$ cat config.mk
export PLATFORM = asap7
export DESIGN_NAME = modulation_generator
export DESIGN_NICKNAME = d
export VERILOG_FILES = /design/src/rtl/modulation_generator.sv
export SDC_FILE = /design/constraint.sdc
export NUM_CORES = 1
export LEC_CHECK = 0
export ABC_AREA = 1
export ABC_CLOCK_PERIOD_IN_PS = 340
export BUFFER_PORTS_ARGS = -buffer_cell BUFx2_ASAP7_75t_R
export CAP_MARGIN = 20
export CORE_MARGIN = 0.5
export CORE_UTILIZATION = 50
export CORNER = TC
export CTS_CLUSTER_DIAMETER = 25
export DETAILED_ROUTE_END_ITERATION = 10
export PLACE_DENSITY_LB_ADDON = 0.12
export SLEW_MARGIN = 20
export SYNTH_ARGS = -nofsm -noshare
export SYNTH_HDL_FRONTEND = slang
export SYNTH_SLANG_ARGS = --single-unit
export TNS_END_PERCENT = 5
$ cat constraint.sdc
# times in ps, capacitances in fF
create_clock -name clk -period 340 [get_ports clk]
set_input_delay 0 -clock clk [delete_from_list [all_inputs] [get_ports clk]]
set_output_delay 0 -clock clk [all_outputs]
set_load 5 [all_outputs]
$ cat src/rtl/modulation_generator.sv
// modulation_generator: LFSR-keyed ASK/BPSK waveforms from a DDS carrier, stepped by a bit-rate divider.
// Defining MODGEN_FSK_EN adds the registered FSK output keyed between carrier_a and carrier_b.
module modulation_generator #(
  parameter int         BAUD_DIV = 50_000_000,
  parameter logic [4:0] SEED     = 5'b00001
) (
  input  logic        clk,
  input  logic        reset_n,
  input  logic        enable,
  input  logic        seed_load,
  input  logic [4:0]  seed_val,
  input  logic [11:0] carrier_a,
  input  logic [11:0] carrier_b,
  output logic        lfsr_mod,
  output logic [4:0]  lfsr_state,
  output logic        bit_strobe,
  output logic [11:0] ask_mod,
  output logic [11:0] bpsk_mod,
  output logic [11:0] fsk_mod
);
  localparam logic [25:0] LAST = 26'(BAUD_DIV - 1);
  logic [25:0] cnt;
  logic        wrap;
  logic [11:0] neg_a;
  assign wrap       = enable && cnt == LAST;
  assign bit_strobe = reset_n && wrap;
  assign lfsr_mod   = lfsr_state[0];
  // -2048 has no positive twin in 12 bits, so clamp it to +2047
  assign neg_a      = carrier_a == 12'h800 ? 12'h7FF : 12'(-carrier_a);
  always_ff @(posedge clk or negedge reset_n) begin
    if (!reset_n) begin
      cnt        <= '0;
      lfsr_state <= SEED;
    end else begin
      cnt <= (seed_load || wrap) ? '0 : enable ? cnt + 26'd1 : cnt;
      if (seed_load)
        lfsr_state <= seed_val == 5'd0 ? 5'b00001 : seed_val;
      else if (lfsr_state == 5'd0)
        lfsr_state <= SEED;
      else if (wrap)
        lfsr_state <= {lfsr_state[0] ^ lfsr_state[2], lfsr_state[4:1]};
    end
  end
  always_ff @(posedge clk or negedge reset_n) begin
    if (!reset_n) begin
      ask_mod  <= '0;
      bpsk_mod <= '0;
    end else begin
      ask_mod  <= lfsr_mod ? carrier_a : 12'h000;
      bpsk_mod <= lfsr_mod ? carrier_a : neg_a;
    end
  end
`ifdef MODGEN_FSK_EN
  always_ff @(posedge clk or negedge reset_n) begin
    if (!reset_n) fsk_mod <= '0;
    else          fsk_mod <= lfsr_mod ? carrier_a : carrier_b;
  end
`else
  logic unused_b;
  assign unused_b = ^carrier_b;
  assign fsk_mod  = 12'h000;
`endif
endmodule

* Word-level counts from Yosys, hierarchy flattened *
Index checks and enable logic that the tools add are counted.

word-level totals
  flip-flop bits (word level) = 55
  latch bits = 0
  memory bits (writable) = 0
  memory bits (read-only) = 0
  input bits = 33
  logic and storage cells = 25
  memories = 0

cells by class
  $add $sub $neg = 2
  multipliers = 0
  div/mod/pow operators = 0
  magnitude comparators = 0
  equality and inequality tests = 2
  shift-type cells = 0
  mux-type cells = 9
  bitwise gates (word level) = 1
  reductions and logical operators = 7

operator list
  operator                                                         count
  26-bit two-way mux                                               2
  12-bit two-way mux                                               3
  26-bit by 1-bit adder with 26-bit output, second input constant  1
  26-bit == test, second input constant                            1
  5-bit two-way mux                                                4
  12-bit == test, second input constant                            1
  12-bit negator                                                   1
  5-bit logical NOT                                                2
  3-bit nonzero test                                               1
  1-bit logical AND                                                2
  2-bit nonzero test                                               1
  1-bit logical OR                                                 1
  1-bit XOR                                                        1

* Logic depth before layout (Yosys ltp) *
Gate-level depths: netlist (run 1).

  depth after elaboration = 5
  depth in mapped cells = 9
  gate-level depth less buffers = 8

* Least setup slack after synthesis (run 1) *
No wires, ideal clock.

  kind = reg-to-reg
  start point = reg cnt[14]
  end point = reg lfsr_state[0]
  library setup time = 25.4 ps
  arrival time = 240.0 ps
  data required time = 314.6 ps
  path slack = 74.6 ps
  stages on the path, launching flop included = 9
  path buffers = 1
  clock period less this slack = 265.4 ps
  cell sequence = DFFASRHQNx1 NOR2x2 AND2x4 NAND2x1 NOR2x1 AOI21x1 BUFx6f NAND2x1 OAI21x1

on the way
  longest elaborated chain between the ends = 3

RTL lines
  item                                 line  text
  from (decl)                          22    logic [25:0] cnt;
  from (signal assigned)               35    cnt <= (seed_load || wrap) ? '0 : enable ? cnt + 26'd1 : cnt;
  26-bit == test                       25    assign wrap = enable && cnt == LAST;
  1-bit logical AND                    25
  3-bit nonzero test (no source line)  n/a
  to (signal assigned)                 37    lfsr_state <= seed_val == 5'd0 ? 5'b00001 : seed_val;
  to (signal assigned)                 41    lfsr_state <= {lfsr_state[0] ^ lfsr_state[2], lfsr_state[4:1]};
  to (decl)                            15    output logic [4:0] lfsr_state,

No other way between the ends.
A chain may end at the register's enable or synchronous reset.

* Worst setup path in the final report (run 1) *
  start point = reg cnt[24]
  end point = reg cnt[25]

on the way
  longest elaborated chain between the ends = 4

RTL lines
  item
  branches (longest 4 deep; another with 26-bit by 1-bit adder with 26-bit output)

Several ways; the timed one is not identified. The select of a mux whose other input is x is not followed.

==> impl_metrics.py, run 1 <==
metrics = {
    "power_and_ir_drop": {
        "pwr-share-clk": 0.195,
        "p_seq_frac": 0.391,
        "p_leak_nw": 44.1,
        "p_int_mw": 0.237,
        "p_switching_mw": 0.175,
        "p_per_area_nw_per_um2": 6020,
        "swShare": 0.425,
        "ir_drop_v": 0.00454,
        "comb_power_share": 0.413,
    },
    "setup_path": {
        "r2r_start": "cnt[24]",
        "crit_start": "cnt[24]",
        "end_kind": "register",
        "critPathArrivalTime_ps": 342,
        "worst-path-max-fanout": 11,
        "reg2reg_slack_ps": 41,
        "critPathKind": "reg2reg",
        "start_kind": "register",
        "worstPathRequired_ps": 383,
    },
    "clock_tree": {
        "cts_num_sinks": 55,
        "post_cts_resized": 0,
        "h-tree-depth": 2,
        "clk_pin_slew_worst_paths_ps": 52,
        "post-cts-setup-buffers": 0,
        "ctsRootBufferMaster": "BUFx2",
        "cts_tree": "built",
        "cts_hold_buf": 73,
        "clockBufferDepth": 2,
        "cts_buffers": 5,
        "clk_latency_ps": 62,
    },
    "global_routing": {
        "gr-total-overflow": 0,
        "grt_max_degree": 45,
        "grt_pass1_wl_mm": 1.73,
        "first_global_vias": 3800,
        "grtUsageTotal": 0.100,
    },
    "route": {
        "antenna_left": 0,
        "first_iter_violations": 55,
        "dr.pass1.iters": 3,
        "wl_mm": 1.03,
        "vias": 3942,
        "dr_wl_m4_um": 71,
        "drt-m2-wl_um": 411,
        "wl_per_cell_um": 1.54,
        "drcViolationCount": 0,
        "viasPerCell": 5.90,
        "wl_m3_um": 510,
    },
    "yosys": {
        "seq_area_frac_synth": 0.376,
        "synth_largest_area_cell": "DFFASRHQNx1",
        "syn_inst": 416,
        "yosysUniqueCellTypes": 31,
        "yosys.area.top_type_share": 0.376,
        "avgSynthCellArea_um2": 0.133,
        "synth-seq-cells": 55,
        "syn_area_um2": 55.5,
        "synthTopCellsByArea": "DFFASRHQNx1 (38%), NOR2x1 (11%), NAND2x1 (8.7%)",
        "yosys_warnings": 1,
    },
    "floorplanning": {
        "core_um2": 107,
        "start_util": 0.516,
        "fp.dieArea_um2": 133,
        "fp.dieW_um": 11.5,
        "chipHeight_um": 11.5,
        "fp-row-count": 38,
        "io_pins": 76,
    },
    "sta": {
        "grt_setup_unrepaired": "false",
        "max_freq_mhz": 3340,
        "hold_violations": 0,
        "max-slew-margin-rel": 0.633,
        "final.setup_skew_ps": 9.16,
        "fin_crit_ps": 299,
        "tns_ps": 0,
        "setup_viol": 0,
        "tightest_slew_ps": 117,
        "drv_slew": 0,
        "period_share": 0.880,
    },
    "placement": {
        "place_congestion": 0.545,
        "portBuffers": 51,
        "placed_cells": 588,
        "dp_hpwl_um": 754,
    },
    "job": {
        "max_cap_violations": 0,
    },
    "finish": {
        "instances_no_fill": 668,
        "layout-drive-gt1-share": 0.324,
        "antenna_cells": 0,
        "nNetsFinal": 625,
        "area_growth_syn_to_layout_pct": 23.2,
    },
    "status": {
        "status": "complete, no violations",
    },
    "worst_hold_path": {
        "worstHoldPathType": "in2reg",
        "min-delay-start": "seed_load",
    },
}
[registers in the layout, summed over array words and instances, names as in the netlist]
register	count
cnt	26
bpsk_mod	12
lfsr_state	5
ask_mod	12
[metrics by stage]
stage	hold slack (ps)	power, mW	area (µm²)	setup WS [ps]	utilization
after global routing	0.373	0.426	68.4	28.7	0.636
after global placement	7.41	0.316	62.5	61.3	0.582
after detailed placement	8.63	0.317	62.5	58.5	0.582
final	1.09	0.411	68.4	40.7	0.636
after CTS	0.559	0.413	68.4	42.9	0.636
after floorplan	-26.7	0.282	58.3	74.6	-
[critical path, stage by stage (launching register included)]
cell and delay [ps]:
DFFASRHQNx1 83, INVx1 28, NOR2x1 18, NAND3x1 24, NOR2x1 20, AOI21x1 17
BUFx3 39, NAND2x2 13, OAI21x1 13, BUFx2 19
[layout by cell type, fill, tap and decap left out, types with 5 or more instances in the layout]
master       count
TIEHIx1         55
NAND2x1         55
AOI211x1         5
NOR2x2           9
NOR3x1          13
BUFx2          129
DFFASRHQNx1     55
INVx1           63
TIELOx1         12
AND3x1          12
OAI21x1         25
NOR2x1          69
AND3x4           8
AOI21x1          8
XOR2x2           6
AND2x2          18
AO21x1           8
NAND2x2          7
NAND3x1         12
[power by group through the flow]
stage	registers [mW]	clock network (mW)	logic, mW
finish	0.161	0.0804	0.170
global route	0.162	0.0859	0.178
CTS	0.161	0.0817	0.170
detailed placement	0.166	0	0.151
global placement	0.166	0	0.150
floorplan	0.165	0	0.117
[final cells by class]
cell class	count	area [µm²]
multi-input cells	270	29.4
well taps	76	2.22
inverters	64	2.84
tie cells	67	2.93
flip-flops and latches	55	20.8
clock inverters	2	0.160
clock buffers	5	0.365
fillers	612	39.1
repair buffers	129	9.59
[cells in the mapped netlist (all sizes together)]
| cell type | instances |
|---|---|
| AND4 | 3 |
| OR3 | 3 |
| OAI21 | 25 |
| AO21 | 8 |
| TIEHI | 1 |
| AOI21 | 8 |
| AO22 | 1 |
| OR4 | 1 |
| DFFASRHQN | 55 |
| INV | 64 |
| XNOR2 | 1 |
| AND2 | 19 |
| AND3 | 20 |
| NOR2 | 78 |
| BUF | 25 |
| AOI211 | 5 |
| OA21 | 3 |
| OR2 | 2 |
| NAND2 | 62 |
| XOR2 | 6 |
| NAND3 | 12 |
| TIELO | 1 |
| NOR3 | 13 |
[metal layers]
layer	vias up	global-route usage	share of wire
M5	0	0.0254	0.034
M1	1552	-	-
M4	50	0.0207	0.069
M7	-	0	0
M6	0	0	0
M3	196	0.203	0.50
M2	2144	0.241	0.40
[final timing paths]
| kind | end | cells after the start |
|---|---|---|
| max in group asynchronous | lfsr_state[0] | 6 |
| worst min-delay path | cnt[3] | 4 |
| worst max-delay path | cnt[25] | 9 |
| worst min register to register | cnt[3] | 1 |
| min in group asynchronous | cnt[19] | 5 |
| worst max register to register | cnt[25] | 9 |
[cell families after synthesis]
group	synth area share
buf+inv	0.0925
simple gates	0.404
other cells	0.00158
flops	0.376
xor+xnor	0.0202
compound gates	0.106
No activity file was read; power rests on OpenSTA's default activity.
==> inputs of run 2 (changes only) <==
ABC_CLOCK_PERIOD_IN_PS = 300   (was 340)
clock period = 300 ps   (was 340 ps; I/O delays follow)
==> impl_metrics.py, run 2 (synthesis gave the netlist of run 1 again) <==
metrics = {
    "status": {
        "status": "complete, no violations",
    },
    "finish": {
        "top_register": "cnt",
        "finish.utilization": 0.650,
        "area_growth_syn_to_layout_pct": 25.9,
        "reg_top3": "cnt (26), ask_mod (12), bpsk_mod (12)",
        "largest_register_ffs": 26,
        "nNetsFinal": 640,
        "layout_commonest_cell": "BUFx2",
        "most-common-layout-cells": "BUFx2 (132), NOR2x1 (69), INVx1 (63)",
        "antenna_cells": 0,
        "layout-drive-gt1-share": 0.342,
    },
    "sta": {
        "hold_violations": 0,
        "worst_hold_slack_ps": 3.89,
        "tightest_slew_ps": 120,
        "period_share": 0.956,
        "drv_slew": 0,
        "max_freq_mhz": 3490,
        "setup_viol": 0,
        "fin_crit_ps": 287,
        "grt_setup_unrepaired": "false",
        "tns_ps": 0,
        "max-slew-margin-rel": 0.624,
        "final.setup_skew_ps": 7.55,
    },
    "setup_path": {
        "end_kind": "register",
        "worst_path_largest_cell_delay_ps": 90,
        "critPathKind": "reg2reg",
        "worst-path-max-fanout": 12,
        "worstPathRequired_ps": 343,
        "crit_chain": "NOR2x2 -> AND2x4 -> NAND2x1 -> NOR2x1 -> AOI21x1 -> BUFx6f -> NAND2x2 -> BUFx2 -> OAI21x1",
        "critPathArrivalTime_ps": 330,
        "critPathBufInv": 2,
        "crit_slowest_cell": "DFFASRHQNx1",
        "start_kind": "register",
        "path_delay_family": "flip-flops",
    },
    "clock_tree": {
        "h-tree-depth": 2,
        "cts_num_sinks": 55,
        "cts_tree": "built",
        "clk_latency_ps": 61,
        "clk_pin_slew_worst_paths_ps": 51,
        "clockBufferDepth": 2,
        "cts_buffers": 5,
        "ctsRootBufferMaster": "BUFx2",
    },
    "floorplanning": {
        "core_um2": 107,
        "fp.dieArea_um2": 133,
        "fp-row-count": 38,
        "chipHeight_um": 11.5,
        "start_util": 0.516,
        "io_pins": 76,
        "fp.dieW_um": 11.5,
    },
    "power_and_ir_drop": {
        "p_seq_frac": 0.379,
        "p_leak_nw": 46.9,
        "comb_power_share": 0.406,
        "ir_drop_v": 0.00489,
        "p_switching_mw": 0.199,
        "finalPower_mw": 0.482,
        "p_per_area_nw_per_um2": 6900,
        "p_int_mw": 0.283,
        "pwr-share-clk": 0.215,
        "swShare": 0.412,
    },
    "route": {
        "antenna_left": 0,
        "drcViolationCount": 0,
        "first_iter_violations": 70,
        "viasPerCell": 5.93,
        "wl_mm": 1.08,
        "dr.pass1.iters": 2,
        "wl_per_cell_um": 1.58,
        "vias": 4058,
    },
    "global_routing": {
        "first_global_vias": 3899,
        "grt_pass1_wl_mm": 1.79,
        "grtUsageTotal": 0.104,
        "gr-total-overflow": 0,
        "grt_max_degree": 25,
    },
    "placement": {
        "place_congestion": 0.538,
        "dp_hpwl_um": 792,
        "portBuffers": 51,
    },
    "worst_hold_path": {
        "worstHoldPathType": "in2reg",
    },
    "job": {
        "max_cap_violations": 0,
    },
}
==> run 2: tightest hold or removal path: cells and delay by family <==
family | cells | cell delay [ps]
compound gates | 2 | 26
buf+inv | 3 | 50
simple gates | 1 | 12
==> run 2: metal layers <==
| layer | wire length (µm) | GRT usage | share of wire | vias to the layer above |
|---|---|---|---|---|
| M7 | 0 | 0 | 0 | - |
| M4 | 64 | 0.0180 | 0.059 | 50 |
| M2 | 426 | 0.240 | 0.39 | 2237 |
| M1 | - | - | - | 1583 |
| M6 | 0 | 0 | 0 | 0 |
| M3 | 555 | 0.226 | 0.51 | 188 |
| M5 | 33 | 0.0238 | 0.031 | 0 |
==> run 2: stage by stage <==
step	cell area [µm²]	std cells	setup WS, ps
after floorplan	58.3	481	34.6
after global placement	63.6	600	28.2
after detailed placement	63.6	600	25.6
after CTS	69.8	683	11.3
after global routing	69.9	684	2.69
final	69.9	684	13.1
==> run 2: path summary, 6_finish.rpt <==
kind	from	end	slack, ps	cells past startpoint
hold / removal	seed_val[3]	lfsr_state[3]	4	6
setup / recovery	cnt[14]	cnt[25]	13	9
hold reg to reg	cnt[3]	cnt[3]	71	1
min in group asynchronous	reset_n	lfsr_state[2]	7	5
setup reg to reg	cnt[14]	cnt[25]	13	9
max in group asynchronous	reset_n	lfsr_state[0]	234	5
==> run 2: cell type report <==
class	instances	area, µm²
clock buffers	7	0.612
clock inverters	1	0.102
fillers	628	37.6
inverters	64	2.84
multi-input cells	270	29.4
flip-flops and latches	55	20.8
well taps	76	2.22
tie cells	67	2.93
repair buffers	144	10.9
==> run 2: timing repair <==
item	CTS	global route
hold endpoints to repair	84	0
setup endpoints to repair	0	1
setup buffers	0	1
hold buffers	75	0
gates resized for setup	0	0
==> run 2: power groups by stage <==
stage	clock network, mW	registers, mW	logic [mW]
floorplan	0	0.187	0.133
global placement	0	0.188	0.171
detailed placement	0	0.188	0.172
CTS	0.106	0.183	0.195
global route	0.112	0.184	0.205
finish	0.104	0.183	0.195
==> inputs of run 3 (changes only) <==
RECOVER_POWER = 50   (was unset)
==> impl_metrics.py, run 3 (synthesis gave the netlist of run 1 again) <==
metrics = {
    "sta": {
        "max_freq_mhz": 3490,
        "hold_violations": 0,
        "fin_ws_ps": 13.1,
        "tns_ps": 0,
        "period_share": 0.956,
        "grt_setup_unrepaired": "false",
        "max-slew-margin-rel": 0.623,
        "worst_hold_slack_ps": 3.72,
        "setup_viol": 0,
        "fin_crit_ps": 287,
        "final.setup_skew_ps": 7.54,
        "drv_slew": 0,
        "tightest_slew_ps": 121,
    },
    "clock_tree": {
        "cts_tree": "built",
        "cts_buffers": 5,
        "ctsRootBufferMaster": "BUFx2",
        "clk_pin_slew_worst_paths_ps": 52,
        "post_cts_resized": 0,
        "clk_latency_ps": 61,
        "h-tree-depth": 2,
        "cts_num_sinks": 55,
        "clockBufferDepth": 2,
    },
    "power_and_ir_drop": {
        "finalPower_mw": 0.482,
        "p_per_area_nw_per_um2": 6900,
        "p_seq_frac": 0.379,
        "ir_drop_v": 0.00489,
        "pwr-share-clk": 0.216,
        "p_switching_mw": 0.199,
        "swShare": 0.412,
        "comb_power_share": 0.405,
        "p_leak_nw": 46.9,
        "p_int_mw": 0.283,
    },
    "worst_hold_path": {
        "worstHoldPathType": "in2reg",
    },
    "setup_path": {
        "worst-path-max-fanout": 12,
        "start_kind": "register",
        "worst_path_largest_cell_delay_ps": 90,
        "end_kind": "register",
        "critPathKind": "reg2reg",
        "critPathArrivalTime_ps": 330,
        "crit_chain": "NOR2x2 -> AND2x4 -> NAND2x1 -> NOR2x1 -> AOI21x1 -> BUFx6f -> NAND2x2 -> BUFx2 -> OAI21x1",
        "worstPathRequired_ps": 343,
        "crit_slowest_cell": "DFFASRHQNx1",
    },
    "finish": {
        "largest_register_ffs": 26,
        "fill_cells": 630,
        "nNetsFinal": 640,
        "area_growth_syn_to_layout_pct": 25.8,
        "final_area_um2": 69.8,
        "layout-drive-gt1-share": 0.342,
        "layout_commonest_cell": "BUFx2",
        "most-common-layout-cells": "BUFx2 (134), NOR2x1 (69), INVx1 (63)",
        "top_register": "cnt",
        "antenna_cells": 0,
        "reg_top3": "cnt (26), ask_mod (12), bpsk_mod (12)",
    },
    "placement": {
        "place_congestion": 0.538,
        "postPlaceCellArea_um2": 63.6,
        "portBuffers": 51,
        "post-place-ws_ps": 25.6,
        "dp_hpwl_um": 792,
    },
    "global_routing": {
        "grt_max_degree": 25,
        "gr-total-overflow": 0,
        "grt_pass1_wl_mm": 1.79,
        "first_global_vias": 3899,
        "grtUsageTotal": 0.104,
    },
    "floorplanning": {
        "start_util": 0.516,
        "core_um2": 107,
        "chipHeight_um": 11.5,
        "fp.dieW_um": 11.5,
        "io_pins": 76,
        "fp-row-count": 38,
        "fp.dieArea_um2": 133,
    },
    "route": {
        "drcViolationCount": 0,
        "wl_per_cell_um": 1.58,
        "viasPerCell": 5.93,
        "antenna_left": 0,
        "wl_mm": 1.08,
        "dr.pass1.iters": 2,
        "first_iter_violations": 70,
        "vias": 4056,
    },
    "status": {
        "status": "complete, no violations",
    },
    "job": {
        "max_cap_violations": 0,
    },
}
==> run 3: power groups by stage <==
| stage | sequential [mW] | combinational (mW) | clock (mW) |
|---|---|---|---|
| after floorplan | 0.187 | 0.133 | 0 |
| after CTS | 0.183 | 0.195 | 0.106 |
| after global routing | 0.184 | 0.204 | 0.112 |
| final | 0.183 | 0.195 | 0.104 |
| after global placement | 0.188 | 0.171 | 0 |
| after detailed placement | 0.188 | 0.172 | 0 |
==> run 3: what timing repair did <==
action | CTS | global route
setup buffers | 0 | 1
hold buffers | 75 | 0
hold endpoints to repair | 84 | 0
setup endpoints to repair | 0 | 1
==> run 3: per-stage QoR <==
stage / utilization / cells
6_report: 0.650 / 684
5_1_grt: 0.650 / 684
4_1_cts: 0.649 / 683
3_5_place_dp: 0.592 / 600
3_3_place_gp: 0.592 / 600
2_1_floorplan: - / 481
==> run 3: worst max-delay path: cells and delay by family, from the launching register on <==
family	cells	cell delay (ps)
and+or+nand+nor	5	90
buffers and inverters	2	51
AOI/OAI and AO/OA	2	30
DFF	1	90
==> run 3: final timing paths <==
kind	start	end	slack [ps]	cells after the start
min in group asynchronous	reset_n	cnt[17]	9	5
min reg2reg	cnt[3]	cnt[3]	71	1
min	seed_val[3]	lfsr_state[3]	4	6
max reg2reg	cnt[14]	cnt[25]	13	9
max	cnt[14]	cnt[25]	13	9
max in group asynchronous	reset_n	lfsr_state[0]	213	5
==> run 3: final cells by class <==
| class | instances | area, µm² | share of cell area |
|---|---|---|---|
| timing repair buffer | 144 | 10.8 | 0.155 |
| inverter | 64 | 2.84 | 0.0407 |
| tie | 67 | 2.93 | 0.0420 |
| multi-input combinational | 270 | 29.4 | 0.421 |
| clock inverter | 1 | 0.102 | 0.00146 |
| tap | 76 | 2.22 | 0.0317 |
| clock buffer | 7 | 0.612 | 0.00877 |
| sequential | 55 | 20.8 | 0.299 |
==> run 3: metal layers <==
metal	wire length, µm	GRT usage	vias up
M1	-	-	1583
M2	427	0.240	2240
M3	556	0.226	183
M4	63	0.0180	50
M5	33	0.0238	0
M6	0	0	0
M7	0	0	-
